This run uses the IHP SG13G2 PDK with a modified .lib file. The gates' delay, capacitance and power values were changed, so the results differ from those of the original IHP SG13G2. The other PDK files (.lef, .gds, wire RC) are unchanged.

<file path="src/rtl/sobel_addr_seq.sv">
// Frame address sequencer for the Sobel engine: three source-row reads, wait for
// the filter result, then one destination write per output word.
module sobel_addr_seq #(
  parameter int IMG_WIDTH    = 640,
  parameter int IMG_HEIGHT   = 480,
  parameter int PIX_PER_WORD = 4,
  parameter int ADDR_W       = 22,
  parameter int BYTE_SHIFT   = 2,
  parameter int SRC_BASE     = 0,
  parameter int DST_BASE     = 'h20000
) (
  input  logic              clk_i,
  input  logic              rst_i,
  input  logic              start_i,
  input  logic              ack_i,
  input  logic              res_valid_i,
  output logic              req_o,
  output logic              we_o,
  output logic [ADDR_W-1:0] adr_o,
  output logic [1:0]        row_sel_o,
  output logic [15:0]       col_o,
  output logic [15:0]       row_o,
  output logic              busy_o,
  output logic              done_o
);

  // state    | meaning
  // IDLE     | no frame; waits for start_i
  // RD_PREV  | read request for the row above
  // RD_CURR  | read request for the centre row
  // RD_NEXT  | read request for the row below
  // WAIT_RES | no request; waits for the filter result
  // WR       | write request to the destination frame
  localparam logic [2:0] IDLE     = 3'd0;
  localparam logic [2:0] RD_PREV  = 3'd1;
  localparam logic [2:0] RD_CURR  = 3'd2;
  localparam logic [2:0] RD_NEXT  = 3'd3;
  localparam logic [2:0] WAIT_RES = 3'd4;
  localparam logic [2:0] WR       = 3'd5;

  localparam int WPR = IMG_WIDTH / PIX_PER_WORD;
  localparam logic [ADDR_W-1:0] WPR_A   = ADDR_W'(WPR);
  localparam logic [ADDR_W-1:0] SRC_A   = ADDR_W'(SRC_BASE);
  localparam logic [ADDR_W-1:0] DST_A   = ADDR_W'(DST_BASE);
  localparam logic [15:0]       COL_MAX = 16'(WPR - 1);
  localparam logic [15:0]       ROW_MAX = 16'(IMG_HEIGHT - 3);

  logic [2:0]        state_q;
  logic [ADDR_W-1:0] off_q;
  logic [ADDR_W-1:0] prev_w;
  logic [ADDR_W-1:0] prev_nx_w;
  logic              last_word;

  // Word addresses wrap modulo 2^ADDR_W before the byte shift truncates them.
  assign prev_w    = SRC_A + off_q;
  assign prev_nx_w = SRC_A + off_q + 1'b1;
  assign last_word = (row_o == ROW_MAX) && (col_o == COL_MAX);

  function automatic logic [ADDR_W-1:0] byte_adr(input logic [ADDR_W-1:0] w);
    return w << BYTE_SHIFT;
  endfunction

  always_ff @(posedge clk_i or posedge rst_i) begin
    if (rst_i) begin
      state_q   <= IDLE;
      off_q     <= '0;
      col_o     <= '0;
      row_o     <= '0;
      req_o     <= 1'b0;
      we_o      <= 1'b0;
      adr_o     <= '0;
      row_sel_o <= 2'd0;
      busy_o    <= 1'b0;
      done_o    <= 1'b0;
    end else begin
      done_o <= 1'b0;
      case (state_q)
        IDLE: begin
          // a start landing on the done pulse belongs to the finished frame
          if (start_i && !done_o) begin
            state_q   <= RD_PREV;
            req_o     <= 1'b1;
            we_o      <= 1'b0;
            row_sel_o <= 2'd0;
            adr_o     <= byte_adr(prev_w);
            busy_o    <= 1'b1;
          end
        end
        RD_PREV: if (ack_i) begin
          state_q   <= RD_CURR;
          row_sel_o <= 2'd1;
          adr_o     <= byte_adr(prev_w + WPR_A);
        end
        RD_CURR: if (ack_i) begin
          state_q   <= RD_NEXT;
          row_sel_o <= 2'd2;
          adr_o     <= byte_adr(prev_w + (WPR_A << 1));
        end
        RD_NEXT: if (ack_i) begin
          state_q <= WAIT_RES;
          req_o   <= 1'b0;
        end
        WAIT_RES: if (res_valid_i) begin
          state_q   <= WR;
          req_o     <= 1'b1;
          we_o      <= 1'b1;
          row_sel_o <= 2'd3;
          adr_o     <= byte_adr(DST_A + off_q);
        end
        WR: if (ack_i) begin
          we_o      <= 1'b0;
          row_sel_o <= 2'd0;
          if (last_word) begin
            state_q <= IDLE;
            req_o   <= 1'b0;
            busy_o  <= 1'b0;
            done_o  <= 1'b1;
            off_q   <= '0;
            col_o   <= '0;
            row_o   <= '0;
          end else begin
            state_q <= RD_PREV;
            off_q   <= off_q + 1'b1;
            adr_o   <= byte_adr(prev_nx_w);
            if (col_o == COL_MAX) begin
              col_o <= '0;
              row_o <= row_o + 1'b1;
            end else begin
              col_o <= col_o + 1'b1;
            end
          end
        end
        default: begin
          state_q <= IDLE;
          req_o   <= 1'b0;
          we_o    <= 1'b0;
          busy_o  <= 1'b0;
        end
      endcase
    end
  end

endmodule
</file>
<file path="config.mk">
export PLATFORM = ihp-sg13g2
export DESIGN_NAME = sobel_addr_seq
export DESIGN_NICKNAME = d
export VERILOG_FILES = /design/src/rtl/sobel_addr_seq.sv
export SDC_FILE = /design/constraint.sdc
export NUM_CORES = 1
export LEC_CHECK = 0
export BUFFER_PORTS_ARGS = -buffer_cell sg13g2_buf_2
export CORE_AREA = 18 18 168 171
export DETAILED_ROUTE_END_ITERATION = 8
export DIE_AREA = 0 0 186 189
export LIB_FILES = /design/modified/sg13g2_stdcell_typ_1p20V_25C.lib
export SLEW_MARGIN = 5
export SYNTH_ARGS = -nofsm -noshare
export SYNTH_HDL_FRONTEND = slang
export SYNTH_SLANG_ARGS = --single-unit
</file>
<file path="constraint.sdc">
create_clock -name clk_i -period 4.1 [get_ports clk_i]
set_clock_uncertainty 0.15 [all_clocks]
set_input_delay 1.025 -clock clk_i [delete_from_list [all_inputs] [get_ports clk_i]]
set_output_delay 1.025 -clock clk_i [all_outputs]
set_load 0.005 [all_outputs]
</file>
<file path="ihp-sg13g2_excerpts/config.mk">
# From ihp-sg13g2/config.mk (excerpt)
# The design's config.mk overrides what is set with ?=.
export DONT_USE_CELLS += \
sg13g2_lgcp_1 \
sg13g2_sighold \
sg13g2_slgcp_1 \
sg13g2_dfrbp_2
export MIN_ROUTING_LAYER    ?= Metal2
export MAX_ROUTING_LAYER    ?= Metal5
</file>
<file path="ihp-sg13g2_excerpts/tech.lef">
# From ihp-sg13g2/lef/sg13g2_tech.lef (excerpt)
LAYER Metal1
  TYPE ROUTING ;
  DIRECTION HORIZONTAL ;
  PITCH 0.42 ;
  WIDTH 0.16 ;
END Metal1
LAYER Metal2
  TYPE ROUTING ;
  DIRECTION VERTICAL ;
  PITCH 0.48 ;
  WIDTH 0.20 ;
END Metal2
LAYER Metal3
  TYPE ROUTING ;
  DIRECTION HORIZONTAL ;
  PITCH 0.42 ;
  WIDTH 0.20 ;
END Metal3
LAYER Metal4
  TYPE ROUTING ;
  DIRECTION VERTICAL ;
  PITCH 0.48 ;
  WIDTH 0.20 ;
END Metal4
LAYER Metal5
  TYPE ROUTING ;
  DIRECTION HORIZONTAL ;
  PITCH 0.42 ;
  WIDTH 0.20 ;
END Metal5
# From ihp-sg13g2/lef/sg13g2_stdcell.lef (excerpt)
SITE CoreSite
  CLASS CORE ;
  SIZE 0.48 BY 3.78 ;
END CoreSite
</file>
<file path="ihp-sg13g2_excerpts/setRC.tcl">
# From ihp-sg13g2/setRC.tcl (excerpt)
# Resistance in kohm and capacitance in pF, per um of wire. Final timing uses extracted values instead.
set_layer_rc -layer Metal2 -resistance 2.53519E-03 -capacitance 1.69121E-04
set_layer_rc -layer Metal3 -resistance 1.54329E-03 -capacitance 1.82832E-04
set_layer_rc -layer Metal4 -resistance 6.31424E-04 -capacitance 1.66454E-04
set_layer_rc -layer Metal5 -resistance 6.84051E-04 -capacitance 8.57431E-05
set_wire_rc -signal -resistance 2.07259E-03 -capacitance 1.73072E-04
set_wire_rc -clock -resistance 2.48603E-03 -capacitance 1.44812E-04
</file>
<file path="ihp-sg13g2_excerpts/modified/cells.lib">
/* modified .lib (not the original values) */
/* An excerpt, not the whole library; the values are the modified ones that the flow read. Cells:
   for some kinds of gate, the type with the most instances after synthesis (run 1). Some cells of
   the worst setup path after synthesis (run 1) are included. Some of that path's arcs have their
   delay table, with only the index points near the path's slews and loads. Where several tables fit
   an arc's edges, the slowest sets its delay; tables that set no delay on this path are left out.
   Further tables are examples, with their first few index points only. Other cells, attributes and
   tables are omitted. */
/* /design/modified/sg13g2_stdcell_typ_1p20V_25C.lib (modified) */
library (sg13g2_stdcell_typ_1p20V_25C) {
  delay_model : table_lookup;
  capacitive_load_unit (1,pf);
  leakage_power_unit : "1pW";
  time_unit : "1ns";
  voltage_unit : "1V";
  input_threshold_pct_fall : 50;
  input_threshold_pct_rise : 50;
  nom_voltage : 1.2;
  output_threshold_pct_fall : 50;
  output_threshold_pct_rise : 50;
  slew_lower_threshold_pct_fall : 20;
  slew_lower_threshold_pct_rise : 20;
  slew_upper_threshold_pct_fall : 80;
  slew_upper_threshold_pct_rise : 80;
  power_lut_template (POWER_7x7ds1) {
    variable_1 : input_transition_time;
    variable_2 : total_output_net_capacitance;
  }
  lu_table_template (TIMING_DELAY_7x7ds1) {
    variable_1 : input_net_transition;
    variable_2 : total_output_net_capacitance;
  }
  power_lut_template (passive_POWER_7x1ds1) {
    variable_1 : input_transition_time;
  }
  cell (sg13g2_a21oi_1) {
    area : 9.072;
    cell_leakage_power : 78.9891;
    pin (Y) {
      direction : "output";
      function : "!((A1*A2)+B1)";
      max_capacitance : 0.3;
      timing () {
        related_pin : "B1";
        timing_sense : negative_unate;
        timing_type : combinational;
        when : "(A1 * !A2)";
        cell_fall (TIMING_DELAY_7x7ds1) {
          index_1 ("0.0966, 0.174, 0.3294");
          index_2 ("0.001, 0.0234");
          values ( \
            "0.059025, 0.161501", \
            "0.0745608, 0.207725", \
            "0.0945552, 0.277053" \
          );
        }
      }
    }
    pin (A1) {
      direction : "input";
      capacitance : 0.00213988;
    }
    pin (A2) {
      direction : "input";
      capacitance : 0.00216514;
    }
    pin (B1) {
      direction : "input";
      capacitance : 0.00204359;
    }
  }
  cell (sg13g2_a221oi_1) {
    area : 14.5152;
    pin (Y) {
      direction : "output";
      function : "!((A1*A2)+(B1*B2)+C1)";
      max_capacitance : 0.3;
      timing () {
        related_pin : "A2";
        timing_sense : negative_unate;
        timing_type : combinational;
        when : "(A1 * B1 * !B2 * !C1)";
        cell_rise (TIMING_DELAY_7x7ds1) {
          index_1 ("0.0186, 0.0966");
          index_2 ("0.001, 0.0234");
          values ( \
            "0.158952, 0.426494", \
            "0.19951, 0.468736" \
          );
        }
      }
    }
    pin (A1) {
      direction : "input";
      capacitance : 0.00210625;
    }
    pin (A2) {
      direction : "input";
      capacitance : 0.00213175;
    }
    pin (B1) {
      direction : "input";
      capacitance : 0.00207642;
    }
    pin (B2) {
      direction : "input";
      capacitance : 0.00214462;
    }
    pin (C1) {
      direction : "input";
      capacitance : 0.00202769;
    }
  }
  cell (sg13g2_and2_1) {
    area : 9.072;
    cell_leakage_power : 107.336;
    pin (X) {
      direction : "output";
      function : "(A*B)";
      max_capacitance : 0.3;
      timing () {
        related_pin : "A";
        timing_sense : positive_unate;
        timing_type : combinational;
        cell_rise (TIMING_DELAY_7x7ds1) {
          index_1 ("0.0186, 0.0966, 0.174");
          index_2 ("0.001, 0.0234");
          values ( \
            "0.101435, 0.206675", \
            "0.150685, 0.257415", \
            "0.183005, 0.290998" \
          );
        }
      }
    }
    pin (A) {
      direction : "input";
      capacitance : 0.00239001;
    }
    pin (B) {
      direction : "input";
      capacitance : 0.00238395;
    }
  }
  cell (sg13g2_buf_1) {
    area : 7.2576;
    cell_leakage_power : 98.1821;
    pin (X) {
      direction : "output";
      function : "A";
      max_capacitance : 0.3;
      timing () {
        related_pin : "A";
        timing_sense : positive_unate;
        timing_type : combinational;
        cell_rise (TIMING_DELAY_7x7ds1) {
          index_1 ("0.0186, 0.0966, 0.174");
          index_2 ("0.001, 0.0234");
          values ( \
            "0.0959227, 0.222558", \
            "0.16014, 0.28801", \
            "0.200311, 0.329603" \
          );
        }
      }
    }
    pin (A) {
      direction : "input";
      capacitance : 0.00208232;
    }
  }
  cell (sg13g2_buf_8) {
    area : 23.5872;
    pin (X) {
      direction : "output";
      function : "A";
      max_capacitance : 2.4;
      timing () {
        related_pin : "A";
        timing_sense : positive_unate;
        timing_type : combinational;
        cell_fall (TIMING_DELAY_7x7ds1) {
          index_1 ("0.0186, 0.0966");
          index_2 ("0.001, 0.1872");
          values ( \
            "0.121669, 0.248167", \
            "0.193382, 0.322215" \
          );
        }
      }
    }
    pin (A) {
      direction : "input";
      capacitance : 0.00788052;
    }
  }
  cell (sg13g2_dfrbpq_1) {
    area : 48.9888;
    cell_leakage_power : 342.046;
    pin (Q) {
      direction : "output";
      function : "IQ";
      max_capacitance : 0.3;
      timing () {
        related_pin : "CLK";
        timing_sense : non_unate;
        timing_type : rising_edge;
        cell_rise (TIMING_DELAY_7x7ds1) {
          index_1 ("0.0186, 0.0966");
          index_2 ("0.001, 0.0234, 0.039");
          values ( \
            "0.168817, 0.23928, 0.286062", \
            "0.209394, 0.280478, 0.327385" \
          );
        }
      }
    }
    pin (CLK) {
      direction : "input";
      capacitance : 0.00207726;
      internal_power () {
        rise_power (passive_POWER_7x1ds1) {
          index_1 ("0.0186, 0.0966, 0.174");
          values ( \
            "0.0187796, 0.0181228, 0.0181677" \
          );
        }
      }
    }
    pin (D) {
      direction : "input";
      capacitance : 0.00106471;
    }
    pin (RESET_B) {
      direction : "input";
      capacitance : 0.00381499;
    }
    ff (IQ,IQN) {
      clear : "RESET_B'";
      clocked_on : "CLK";
      next_state : "D";
    }
  }
  cell (sg13g2_inv_1) {
    area : 5.4432;
    cell_leakage_power : 62.3732;
    pin (Y) {
      direction : "output";
      function : "!(A)";
      max_capacitance : 0.3;
      timing () {
        related_pin : "A";
        timing_sense : negative_unate;
        timing_type : combinational;
        cell_rise (TIMING_DELAY_7x7ds1) {
          index_1 ("0.0186, 0.0966, 0.174");
          index_2 ("0.001, 0.0234");
          values ( \
            "0.0355769, 0.146872", \
            "0.0689118, 0.220366", \
            "0.0855646, 0.278582" \
          );
        }
      }
    }
    pin (A) {
      direction : "input";
      capacitance : 0.00301082;
    }
  }
  cell (sg13g2_mux2_1) {
    area : 18.144;
    cell_leakage_power : 263.583;
    pin (X) {
      direction : "output";
      function : "(!S*A0)+(S*A1)";
      max_capacitance : 0.3;
      timing () {
        related_pin : "S";
        timing_sense : negative_unate;
        timing_type : combinational;
        when : "(A0 * !A1)";
        cell_rise (TIMING_DELAY_7x7ds1) {
          index_1 ("0.0186, 0.0966");
          index_2 ("0.001, 0.0234, 0.039");
          values ( \
            "0.202234, 0.323407, 0.399852", \
            "0.26051, 0.381866, 0.458336" \
          );
        }
      }
    }
    pin (A0) {
      direction : "input";
      capacitance : 0.00300299;
    }
    pin (A1) {
      direction : "input";
      capacitance : 0.00311538;
    }
    pin (S) {
      direction : "input";
      capacitance : 0.00545433;
    }
  }
  cell (sg13g2_nand2_1) {
    area : 7.2576;
    cell_leakage_power : 112.119;
    pin (Y) {
      direction : "output";
      function : "!(A*B)";
      max_capacitance : 0.3;
      timing () {
        related_pin : "A";
        timing_sense : negative_unate;
        timing_type : combinational;
        cell_rise (TIMING_DELAY_7x7ds1) {
          index_1 ("0.0186, 0.0966");
          index_2 ("0.001, 0.0234");
          values ( \
            "0.0268072, 0.102495", \
            "0.0515726, 0.152825" \
          );
        }
      }
    }
    pin (A) {
      direction : "input";
      capacitance : 0.00274163;
    }
    pin (B) {
      direction : "input";
      capacitance : 0.00282921;
    }
  }
  cell (sg13g2_nor2_1) {
    area : 7.2576;
    cell_leakage_power : 115.264;
    pin (Y) {
      direction : "output";
      function : "!(A+B)";
      max_capacitance : 0.3;
      timing () {
        related_pin : "A";
        timing_sense : negative_unate;
        timing_type : combinational;
        cell_rise (TIMING_DELAY_7x7ds1) {
          index_1 ("0.0186, 0.0966");
          index_2 ("0.001, 0.0234");
          values ( \
            "0.0750867, 0.309521", \
            "0.117443, 0.365232" \
          );
        }
      }
    }
    pin (A) {
      direction : "input";
      capacitance : 0.00301027;
    }
    pin (B) {
      direction : "input";
      capacitance : 0.00288987;
    }
  }
  cell (sg13g2_o21ai_1) {
    area : 9.072;
    cell_leakage_power : 132.972;
    pin (Y) {
      direction : "output";
      function : "!((A1+A2)*B1)";
      max_capacitance : 0.3;
      timing () {
        related_pin : "A1";
        timing_sense : negative_unate;
        timing_type : combinational;
        cell_rise (TIMING_DELAY_7x7ds1) {
          index_1 ("0.0186, 0.0966, 0.174");
          index_2 ("0.001, 0.0234, 0.039");
          values ( \
            "0.114967, 0.384638, 0.569292", \
            "0.163999, 0.440375, 0.625516", \
            "0.19588, 0.488076, 0.673894" \
          );
        }
      }
      internal_power () {
        related_pin : "B1";
        rise_power (POWER_7x7ds1) {
          index_1 ("0.0186, 0.0966");
          index_2 ("0.001, 0.0234");
          values ( \
            "0.00257195, 0.00335189", \
            "0.00233903, 0.00299344" \
          );
        }
      }
    }
    pin (A1) {
      direction : "input";
      capacitance : 0.00262981;
    }
    pin (A2) {
      direction : "input";
      capacitance : 0.00260567;
    }
    pin (B1) {
      direction : "input";
      capacitance : 0.00250351;
    }
  }
  cell (sg13g2_or2_1) {
    area : 9.072;
    cell_leakage_power : 79.2775;
    pin (X) {
      direction : "output";
      function : "(A+B)";
      max_capacitance : 0.3;
      timing () {
        related_pin : "A";
        timing_sense : positive_unate;
        timing_type : combinational;
        cell_rise (TIMING_DELAY_7x7ds1) {
          index_1 ("0.0186, 0.0966, 0.174");
          index_2 ("0.001, 0.0234");
          values ( \
            "0.0738404, 0.160267", \
            "0.122525, 0.209637", \
            "0.153921, 0.242172" \
          );
        }
      }
    }
    pin (A) {
      direction : "input";
      capacitance : 0.00180219;
    }
    pin (B) {
      direction : "input";
      capacitance : 0.0016769;
    }
  }
  cell (sg13g2_tielo) {
    area : 7.2576;
    cell_leakage_power : 49.1708;
    pin (L_LO) {
      direction : "output";
      function : "0";
    }
  }
  cell (sg13g2_xnor2_1) {
    area : 14.5152;
    cell_leakage_power : 208.401;
    pin (Y) {
      direction : "output";
      function : "!(A^B)";
      max_capacitance : 0.3;
      timing () {
        related_pin : "A";
        timing_sense : non_unate;
        timing_type : combinational;
        cell_rise (TIMING_DELAY_7x7ds1) {
          index_1 ("0.0186, 0.0966, 0.174");
          index_2 ("0.001, 0.0234, 0.039");
          values ( \
            "0.070171, 0.240475, 0.356488", \
            "0.1057, 0.281972, 0.398454", \
            "0.127771, 0.317813, 0.435301" \
          );
        }
      }
      internal_power () {
        related_pin : "B";
        rise_power (POWER_7x7ds1) {
          index_1 ("0.0186, 0.0966, 0.174");
          index_2 ("0.001, 0.0234");
          values ( \
            "0.00811375, 0.00808003", \
            "0.00776982, 0.00793062", \
            "0.00777551, 0.00794484" \
          );
        }
      }
    }
    pin (A) {
      direction : "input";
      capacitance : 0.00449743;
    }
    pin (B) {
      direction : "input";
      capacitance : 0.00407065;
    }
  }
}
</file>
Results with the modified .lib:
# Word-level counts from Yosys, hierarchy flattened

Cells that the tools add are included.

Output and inout bits: 60
Input port bits: 5
Word-level logic and storage cells: 89
Register bits after elaboration: 85

Mux-type cells: 38
Reduce and logical (&&, ||, !) cells: 17
Eq/ne operators: 15
$add $sub $neg: 6
Bitwise gates (word level): 3

Operators by type and width:

| operator                                        | count |
|---|---|
| two-way mux 22 bit                              | 7 |
| one-hot mux 22 bit (5 select lines)             | 1 |
| two-way mux 16 bit                              | 4 |
| adder 16 x 1 -> 16 bit (second input constant)  | 2 |
| adder 22 x 1 -> 22 bit (second input constant)  | 1 |
| adder 18 x 20 -> 20 bit (first input constant)  | 1 |
| adder 20 x 8 -> 20 bit (second input constant)  | 1 |
| adder 20 x 9 -> 20 bit (second input constant)  | 1 |
| two-way mux 3 bit                               | 6 |
| one-hot mux 3 bit (6 select lines)              | 1 |
| AND reduction 6 bit                             | 3 |
| == test 16 x 8 -> 1 bit (second input constant) | 1 |
| == test 16 x 9 -> 1 bit (second input constant) | 1 |
| inequality test 2 bit (second input constant)   | 8 |
| two-way mux 1 bit                               | 10 |
| two-way mux 2 bit                               | 5 |
| one-hot mux 2 bit (5 select lines)              | 1 |
| AND reduction 4 bit                             | 2 |
| AND reduction 7 bit                             | 1 |
| == test 3 x 2 -> 1 bit (second input constant)  | 2 |
| == test 3 bit (second input constant)           | 2 |
| one-hot mux 1 bit (5 select lines)              | 1 |
| nonzero test 5 bit                              | 1 |
| one-hot mux 1 bit (4 select lines)              | 1 |
| 12 further kinds                                | 15 |

# Longest topological paths before layout

Gate-level depths: netlist (run 1).

Word-level depth: 5
Gate-level depth with buffers: 11
Mapped depth without buffers: 6

# Worst setup path after synthesis (run 1)

OpenSTA, ideal clock, no wires.

Kind: input to register
From: input res_valid_i
To: register adr_o[11]
Path buffers: 4
Slack: 1.291 ns
Arrival: 2.523 ns
Setup time: 0.136 ns
Cell stages on the path: 8
Cell sequence: a221oi_1 -> buf_1 -> a21o_1 -> buf_1 -> a21oi_1 -> buf_4 -> buf_8 -> mux2_1

Word-level cells in the longest chain between the ends: 2

RTL lines:

| element                         | line | text |
|---|---|---|
| from (decl)                     | 16   | `input logic res_valid_i,` |
| inequality test 2 bit (no line) | n/a  |  |
| AND reduction 7 bit (no line)   | n/a  |  |
| to (signal assigned)            | 85   | `adr_o <= byte_adr(prev_w);` |
| to (signal assigned)            | 92   | `adr_o <= byte_adr(prev_w + WPR_A);` |
| to (signal assigned)            | 97   | `adr_o <= byte_adr(prev_w + (WPR_A << 1));` |
| to (decl)                       | 19   | `output logic [ADDR_W-1:0] adr_o,` |

No other way between the ends.
A chain may end at the register's enable or synchronous reset.

# Worst setup path in the final report (run 1)

From: register col_o[8]
To: register adr_o[5]

Word-level cells in the longest chain between the ends: 4

RTL lines:

| element                         | line | text |
|---|---|---|
| from (decl)                     | 21   | `output logic [15:0] col_o,` |
| from (signal assigned)          | 129  | `col_o <= col_o + 1'b1;` |
| == test 16 x 8 -> 1 bit         | 57   | `assign last_word = (row_o == ROW_MAX) && (col_o == COL_MAX);` |
| logical AND 1 bit               | 57   |  |
| inequality test 2 bit (no line) | n/a  |  |
| AND reduction 7 bit (no line)   | n/a  |  |

No other way between the ends.

# Use of the excerpt's cells after synthesis (run 1)

Instances and area:

| library cell     | count | total area (µm²) |
|---|---|---|
| dfrbpq_1         | 81    | 3968.1 |
| nor2_1           | 57    | 413.7 |
| nand2_1          | 56    | 406.4 |
| o21ai_1          | 52    | 471.7 |
| xnor2_1          | 37    | 537.1 |
| a21oi_1          | 32    | 290.3 |
| buf_1            | 27    | 196.0 |
| inv_1            | 19    | 103.4 |
| and2_1           | 14    | 127.0 |
| mux2_1           | 9     | 163.3 |
| or2_1            | 9     | 81.6 |
| buf_8            | 5     | 117.9 |
| a221oi_1         | 5     | 72.6 |
| tielo            | 1     | 7.3 |
| other types (19) | 158   | 1821.4 |
| total            | 562   | 8777.8 |

# Worst setup path after synthesis (run 1), arc by arc

OpenSTA, ideal clock, no wires.

Kind: input to register
Arrival at the input port: 1.0250 ns

Arc by arc:

| library cell | arc     | edge in and out | input transition (ns) | fanout | output load (pF) | arc delay (ns) | arrival at the output (ns) |
|---|---|---|---|---|---|---|---|
| a221oi_1     | A2 to Y | fall to rise    | 0.0000                | 1      | 0.0021           | 0.1625         | 1.1875 |
| buf_1        | A to X  | rise to rise    | 0.1283                | 7      | 0.0184           | 0.2766         | 1.4641 |
| a21o_1       | B1 to X | rise to rise    | 0.1651                | 1      | 0.0021           | 0.1464         | 1.6105 |
| buf_1        | A to X  | rise to rise    | 0.0386                | 4      | 0.0098           | 0.1624         | 1.7729 |
| a21oi_1      | B1 to Y | rise to fall    | 0.0973                | 1      | 0.0033           | 0.0695         | 1.8424 |
| buf_4        | A to X  | fall to fall    | 0.1334                | 6      | 0.0264           | 0.2504         | 2.0928 |
| buf_8        | A to X  | fall to fall    | 0.0748                | 10     | 0.0359           | 0.1973         | 2.2902 |
| mux2_1       | S to X  | fall to rise    | 0.0592                | 1      | 0.0011           | 0.2329         | 2.5231 |

Arrival: 2.5231 ns
Data required time: 3.8140 ns
Slack: 1.2909 ns

Results with the modified .lib:
==> flow_summary.toml, run 1 <==
[grt]
antenna_found_initial = 0
grt-ovfl-total = 0
track_usage_pct = 6.87
grt_pass1_wl_um = 28100
grt_max_degree = 17
grt_pass1_vias = 4284

[critical_path]
reg2reg_from = "col_o[8]"
arrival_ns = 3.62
cp_cell_sequence = "nor4_1, nand4_1, nor4_2, a21oi_1, buf_1, buf_1, nor2_1, a21oi_1"
crit_buf_inv = 2
critPathLaunchType = "flop"
worstSetupPathType = "reg2reg"
cp-end-kind = "flop"
path_delay_family = "simple AND/OR/NAND/NOR gates"
cp_slowest_stage_delay_ns = 0.56
worst_ep_required_time_ns = 4.42
startpoint = "col_o[8]"
critical-path-slowest-cell = "nor4_2"
crit_fanout = 8

[final_layout]
antenna_cells = 0
fin_nets = 648
area_growth_pct = 14.7
drive_above_1_share_pct = 13.6

[timing]
fin_crit_sh_pct = 80.5
rsz0062_at_grt = "no"
finalMaxSlewViolations = 0
relSlewSlack_pct = 72.1
worstMarginPinSlew_ns = 0.699
drv_fanout = 1
fin_setup_tns_ns = 0
max_freq_mhz = 303
finalSetupViolCount = 0
hold_viol = 0
period_needed_ns = 3.30

[logic_synthesis]
ys_types = 33
synthCells = 562
synth_top_area_share_pct = 45.2
synth_largest_area_cell = "dfrbpq_1"
yosysSeqAreaShare_pct = 45.2
synth_top_flop_cell = "dfrbpq_1"
synth_area_leaders = "dfrbpq_1, xnor2_1, o21ai_1"
ys_warn_count = 1
synth_commonest_cells = "dfrbpq_1, nor2_1, nand2_1"
synth_area_um2 = 8780
yosysMostFrequentCell = "dfrbpq_1"
synth-seq-cells = 81
syn_avg_cell_area_um2 = 15.6

[power_and_ir_drop]
p_per_area_nw_per_um2 = 416
power.switching_uw = 632
p_total_mw = 4.19
p_clk_share_pct = 30.1
seqPwrFrac_pct = 54.3
vdd_drop_max_mv = 5.44
power_frac_comb_pct = 15.6
p_int_mw = 3.56
leakagePower_nw = 725
switching_share_pct = 15.1

[detailed_routing]
vias = 4224
post_drt_wl_per_cell_um = 26.8
dr.first_iter.drc_count = 267
metal3_length_um = 7900
via_per_inst = 6.44
dr.pass1.iters = 5
totalWireLength_um = 17600
drc = 0
top_layer = "Metal5"
metal2Wirelength_um = 9100
ant_nets = 0
wl_metal4_um = 587

[floorplan]
dieArea_um2 = 35200
pin_count = 65
start_util_pct = 38.8
n_tap_cell = 0
rows = 40
die_height_um = 189
die_w_um = 186
fp.coreArea_um2 = 22600

[placement]
io_buffers = 62
gp_routability_congestion = 0.536
place_hpwl_um = 13600

[clocking]
clockBufferDepth = 2
holdBufCountCts = 0
clkSinkCount = 81
htree_levels = 4
cts_buffers = 17
post_cts_resize_count = 0
cts-root-buf = "buf_8"
cts_tree = "done"
postCtsSetupRepairBufs = 0
clk_latency_ns = 0.61
clk_pin_slew_ns = 0.06

[min_path]
hold_path.class = "reg2reg"
min_from = "row_o[5]"

[outcome]
violations = "max-fanout violations"
status = "finished with violations"

[flow_run]
drv_cap = 0
placed cells by master, fill, tap and decap left out, types with 6 or more instances in the layout:
cell type	netlist	layout
nor3_1	15	15
nor2_1	57	57
a21o_1	11	11
nand2_1	56	56
and2_1	14	14
dfrbpq_1	81	81
nor2b_1	6	6
nor4_1	11	11
nand4_1	16	16
inv_1	19	19
a22oi_1	7	7
mux2_1	9	9
nand2b_1	8	8
buf_16	0	16
and3_1	10	10
xor2_1	16	16
xnor2_1	37	37
nand3_1	22	22
o21ai_1	52	52
or2_1	9	9
a21oi_1	32	32
buf_2	11	62
buf_1	27	63
layout make-up:
type | instances | area, um2
Clock buffer | 32 | 858
Sequential cell | 81 | 3970
Tie cell | 2 | 14.5
Multi-Input combinational cell | 410 | 4170
Inverter | 19 | 103
Fill cell | 1356 | 12600
Timing Repair Buffer | 112 | 958
power groups by stage:
stage	combinational, mW	clock [mW]	sequential, mW
2_1_floorplan	0.490	0	2.27
3_3_place_gp	0.650	0	2.31
3_5_place_dp	0.654	0	2.31
4_1_cts	0.658	1.28	2.27
5_1_grt	0.726	1.32	2.29
6_report	0.654	1.26	2.27
through the flow:
| stage | worst slack (ns) | std cells | hold slack (ns) | area [um2] | utilization [%] |
|---|---|---|---|---|---|
| after floorplan | 0.860 | 563 | 0.158 | 8790 | - |
| after global routing | 0.445 | 656 | 0.223 | 10100 | 44.5 |
| after detailed placement | 0.730 | 624 | 0.178 | 9210 | 40.7 |
| after global placement | 0.816 | 624 | 0.166 | 9210 | 40.7 |
| after CTS | 0.836 | 656 | 0.200 | 10100 | 44.5 |
| final | 0.801 | 656 | 0.196 | 10100 | 44.5 |
flip-flops by register name, summed over array words and instances (netlist names):
signal	cells
req_o	1
row_sel_o	2
row_o	16
done_o	1
busy_o	1
adr_o	20
we_o	1
state_q	3
col_o	16
off_q	20
cell families (layout without fill, tap and decap cells):
kind of cell | after synthesis | after routing | synth area share (%)
AO/OA/AOI/OAI | 107 | 107 | 12.0
XOR/XNOR | 53 | 53 | 8.76
buffers and inverters | 70 | 163 | 7.21
flip-flops | 81 | 81 | 45.2
multiplexers | 9 | 9 | 1.86
other | 1 | 2 | 0.0827
AND/OR/NAND/NOR | 241 | 241 | 24.9
path summary, 6_finish.rpt:
| check | to | slack (ns) | cells past startpoint |
|---|---|---|---|
| max | adr_o[5] | 0.80 | 8 |
| min | row_o[5] | 0.20 | 1 |
| max reg2reg | adr_o[5] | 0.80 | 8 |
| min reg2reg | row_o[5] | 0.20 | 1 |
| max in group asynchronous | col_o[10] | 1.83 | 4 |
| min in group asynchronous | state_q[1] | 0.92 | 2 |
layer usage:
metal   up-vias  global-route usage (%)
Metal5        -                       0
Metal4        2                   0.112
Metal3      119                    10.9
Metal2     1951                    17.0
Metal1     2152                       -
Note: power is estimated with default switching activity, not from simulation.
==> run 2, diff against run 1 <==
- ABC_AREA: not set -> 1
- CORE_AREA: 18 18 168 171 -> 18 18 170 173
- DIE_AREA: 0 0 186 189 -> 0 0 188 191
- clock period: 4.1 -> 3 ns (I/O delays scaled with it)
Results with the modified .lib:
==> flow_summary.toml, run 2 <==
[placement]
numPlacedInstances = 725
io_buffers = 62
gp_routability_congestion = 0.507
place_hpwl_um = 14200

[final_layout]
fin_nets = 749
antenna_cells = 0
multi_input_area_um2 = 4020
final_cell_mix = "nand2_1, inv_1, dfrbpq_1, buf_2, nand3_1"
fillerInstances = 1432
area_growth_pct = 14.1
drive_above_1_share_pct = 15.5
layout.cells.non_filler = 757
top_regs = "adr_o: 20 flops, off_q: 20 flops"
mostFrequentLayoutCell = "nand2_1"
fin_util_pct = 44.8
ff_latch_area_um2 = 3970

[timing]
finalMaxSlewViolations = 0
finalSetupViolCount = 0
max_freq_mhz = 388
relSlewSlack_pct = 84.2
period_needed_ns = 2.58
worstMarginPinSlew_ns = 0.395
rsz0062_at_grt = "no"
hold_viol = 0
drv_fanout = 1
fin_crit_sh_pct = 85.9
fin_hold_ws_ns = 0.187
fin_setup_tns_ns = 0

[detailed_routing]
drc = 0
metal2Wirelength_um = 9370
vias = 4562
wl_metal4_um = 621
dr.first_iter.drc_count = 245
post_drt_wl_per_cell_um = 23.9
metal3_length_um = 8060
totalWireLength_um = 18100
via_per_inst = 6.03
ant_nets = 0
dr.pass1.iters = 4

[critical_path]
cp_cell_sequence = "nand3_1, nor2_2, inv_1, nor2_2, nand3_1, nand2_2, buf_1, nand2_1, o21ai_1"
worstSetupPathType = "reg2reg"
cp_slowest_stage_delay_ns = 0.39
r2r_cells = 9
r2r_end = "adr_o[3]"
cp-end-kind = "flop"
critical-path-slowest-cell = "buf_1"
worst_ep_required_time_ns = 3.29
reg2reg_slack_ns = 0.42
reg2reg_from = "col_o[4]"
critPathLaunchType = "flop"
crit_fanout = 6
arrival_ns = 2.87

[grt]
grt_pass1_wl_um = 29700
grt_pass1_vias = 4682
grt-ovfl-total = 0
antenna_found_initial = 0
grt_max_degree = 17
track_usage_pct = 7.04

[clocking]
post_cts_resize_count = 0
clk_pin_slew_ns = 0.07
cts_tree = "done"
clk_latency_ns = 0.61
postCtsSetupRepairBufs = 0
cts-root-buf = "buf_8"
holdBufCountCts = 0
htree_levels = 4
cts_buffers = 17
clockBufferDepth = 2
clkSinkCount = 81

[logic_synthesis]
synth_area_um2 = 9000
ys_types = 33
synth_top_area_share_pct = 44.1
yosysMostFrequentCell = "nand2_1"
yosysSeqAreaShare_pct = 44.1
syn_avg_cell_area_um2 = 13.7
ys_warn_count = 1
synthCells = 656
synth_area_leaders = "dfrbpq_1, nand2_1, inv_1"
synth_commonest_cells = "nand2_1, inv_1, dfrbpq_1"
synth-seq-cells = 81
synth_top_flop_cell = "dfrbpq_1"
synth_largest_area_cell = "dfrbpq_1"

[floorplan]
fp.coreArea_um2 = 22900
start_util_pct = 39.2
rows = 40
dieArea_um2 = 35900
die_height_um = 191
die_w_um = 188
n_tap_cell = 0
pin_count = 65

[outcome]
violations = "max-fanout violations"
status = "finished with violations"

[flow_run]
drv_cap = 0

[power_and_ir_drop]
p_per_area_nw_per_um2 = 612
vdd_drop_max_mv = 8.55
leakagePower_nw = 730
p_total_mw = 6.28

[min_path]
worstHoldPathCells = 2
min_from = "adr_o[20]"
min_to = "adr_o[20]"
hold_path.class = "reg2reg"
[run 2: cell count changes after synthesis, sizes merged, moves of 15 or more]
| cell | delta |
|---|---|
| nand3 | +29 |
| nor2 | -18 |
| buf | -27 |
| nor4 | -15 |
| inv | +79 |
| nand2 | +133 |
[run 2: cells by family after synthesis]
family / after synthesis / share of synthesized area [%]
AOI/OAI and AO/OA: 78 / 8.10
xor gates and xnor gates: 33 / 5.32
buffers and inverters: 122 / 11.1
DFF: 81 / 44.1
other: 1 / 0.0806
and+or+nand+nor: 341 / 31.3
[run 2: layout make-up]
cell class | instances | area share (%)
multi-input cells | 452 | 39.2
flip-flops and latches | 81 | 38.6
inverters | 98 | 5.72
repair buffers | 92 | 7.98
tie cells | 2 | 0.141
clock buffers | 32 | 8.36
[run 2: worst max-delay path by stage]
stage / to / start / slack [ns] / cells after the start
after floorplan: adr_o[10] / rst_i / 0.04 / 1
after global placement: off_q[12] / ack_i / 0.25 / 7
after detailed placement: off_q[12] / ack_i / 0.22 / 7
after CTS: adr_o[2] / col_o[4] / 0.44 / 9
after global routing: adr_o[5] / col_o[4] / 0.12 / 9
final: adr_o[3] / col_o[4] / 0.42 / 9
[run 2: worst max-delay path, delay by kind of cell (launching register included)]
kind / cells / cell delay [ns]
flip-flops: 1 / 0.26
AO/OA/AOI/OAI: 1 / 0.10
AND/OR/NAND/NOR: 6 / 1.32
buffers and inverters: 2 / 0.57
[run 2: through the flow]
stage	instance area (um2)	setup slack, ns
6_report	10300	0.423
5_1_grt	10300	0.125
4_1_cts	10300	0.436
3_5_place_dp	9410	0.221
3_3_place_gp	9410	0.246
2_1_floorplan	9010	0.0354
[run 2: power breakdown]
part	internal, mW	switching, mW
logic	0.591	0.703
registers	3.11	0.147
clock network	1.40	0.333
[run 2: routing by layer]
metal	up-vias	GRT usage, %	share of wire [%]
Metal1	2325	-	-
Metal2	2125	17.8	52
Metal3	112	11.0	45
Metal4	0	0.277	3.4
Metal5	-	0	0
==> run 3, diff against run 2 <==
- ABC_AREA: 1 -> not set
- CORE_AREA: 18 18 170 173 -> 18 18 168 171
- DIE_AREA: 0 0 188 191 -> 0 0 186 189
Results with the modified .lib:
==> flow_summary.toml, run 3 (same netlist as run 1, synthesis figures left out) <==
[placement]
place_hpwl_um = 13800
gp_routability_congestion = 0.532
io_buffers = 62

[final_layout]
mostFrequentLayoutCell = "dfrbpq_1"
final_cell_mix = "dfrbpq_1, buf_1, buf_2, nor2_1, nand2_1"
top_regs = "adr_o: 20 flops, off_q: 20 flops"
area_growth_pct = 16.7
antenna_cells = 0
drive_above_1_share_pct = 14.5
fin_nets = 667

[clocking]
post_cts_resize_count = 0
clockBufferDepth = 2
clk_pin_slew_ns = 0.07
htree_levels = 4
cts_buffers = 17
clk_latency_ns = 0.61
cts_tree = "done"
holdBufCountCts = 0
clkSinkCount = 81
cts-root-buf = "buf_8"

[grt]
track_usage_pct = 6.90
grt-ovfl-total = 0
grt_pass1_vias = 4192
grt_pass1_wl_um = 28100
grt_max_degree = 17
antenna_found_initial = 0

[critical_path]
critPathLaunchType = "flop"
arrival_ns = 3.01
worst_ep_required_time_ns = 3.32
worstSetupPathType = "reg2reg"
cp-end-kind = "flop"
crit_fanout = 8

[floorplan]
die_w_um = 186
n_tap_cell = 0
die_height_um = 189
rows = 40
pin_count = 65
dieArea_um2 = 35200
start_util_pct = 38.8
fp.coreArea_um2 = 22600

[outcome]
violations = "max-fanout violations"
status = "finished with violations"

[detailed_routing]
ant_nets = 0
dr.first_iter.drc_count = 236
via_per_inst = 6.25
vias = 4217
dr.pass1.iters = 4
totalWireLength_um = 17600
drc = 0
post_drt_wl_per_cell_um = 26.0

[timing]
hold_viol = 0
max_freq_mhz = 372
finalSetupViolCount = 0
worstMarginPinSlew_ns = 0.689
finalMaxSlewViolations = 0
fin_hold_ws_ns = 0.199
fin_crit_sh_pct = 89.5
rsz0062_at_grt = "no"
fin_setup_tns_ns = 0
relSlewSlack_pct = 72.5
period_needed_ns = 2.69
drv_fanout = 1

[power_and_ir_drop]
vdd_drop_max_mv = 4.68
leakagePower_nw = 715
p_per_area_nw_per_um2 = 559

[flow_run]
drv_cap = 0

[min_path]
hold_path.class = "reg2reg"
run 3: final timing paths:
path                                start        end  slack, ns  cells after the start
min in group asynchronous           rst_i     done_o       0.47                      2
worst max register to register  col_o[15]   row_o[3]       0.31                      8
worst max-delay path            col_o[15]   row_o[3]       0.31                      8
max in group asynchronous           rst_i   adr_o[4]       1.37                      4
worst min register to register  row_o[11]  row_o[11]       0.20                      1
worst min-delay path            row_o[11]  row_o[11]       0.20                      1
run 3: layout make-up:
| type | count | area [um2] |
|---|---|---|
| Clock buffer | 32 | 858 |
| Fill cell | 1359 | 12400 |
| Inverter | 19 | 103 |
| Multi-Input combinational cell | 410 | 4170 |
| Sequential cell | 81 | 3970 |
| Tie cell | 2 | 14.5 |
| Timing Repair Buffer | 131 | 1130 |
run 3: worst max-delay path: stages, from the launching register on:
cell and delay [ns]:
dfrbpq_1 0.24, nor4_2 0.30, nand4_1 0.26, buf_1 0.30, nor4_2 0.59, buf_1 0.39, nand2_1 0.10, xor2_1 0.14
nor2_1 0.10
run 3: per-stage QoR:
stage	setup slack, ns	area (um2)	util (%)	power, mW	instances
after floorplan	0.0354	8790	-	3.77	563
after global placement	0.168	9370	41.4	4.04	642
after detailed placement	0.128	9370	41.4	4.06	642
after CTS	0.230	10200	45.2	5.75	674
after global routing	0.00676	10200	45.2	5.93	675
final	0.314	10200	45.2	5.72	675
run 3: timing repair:
action,CTS,global route
setup buffers,0,1
hold endpoints to repair,0,0
setup endpoints to repair,0,9
run 3: power by group:
part	total, mW	switching (mW)	internal (mW)
registers	3.11	0.129	2.98
logic	0.906	0.416	0.489
clock network	1.71	0.311	1.40
run 3: layer usage:
layer	wire length, um	global-route usage (%)	share of wire (%)
Metal5	0	0	0
Metal4	382	0.0996	2.2
Metal3	7700	10.9	44
Metal2	9500	17.2	54
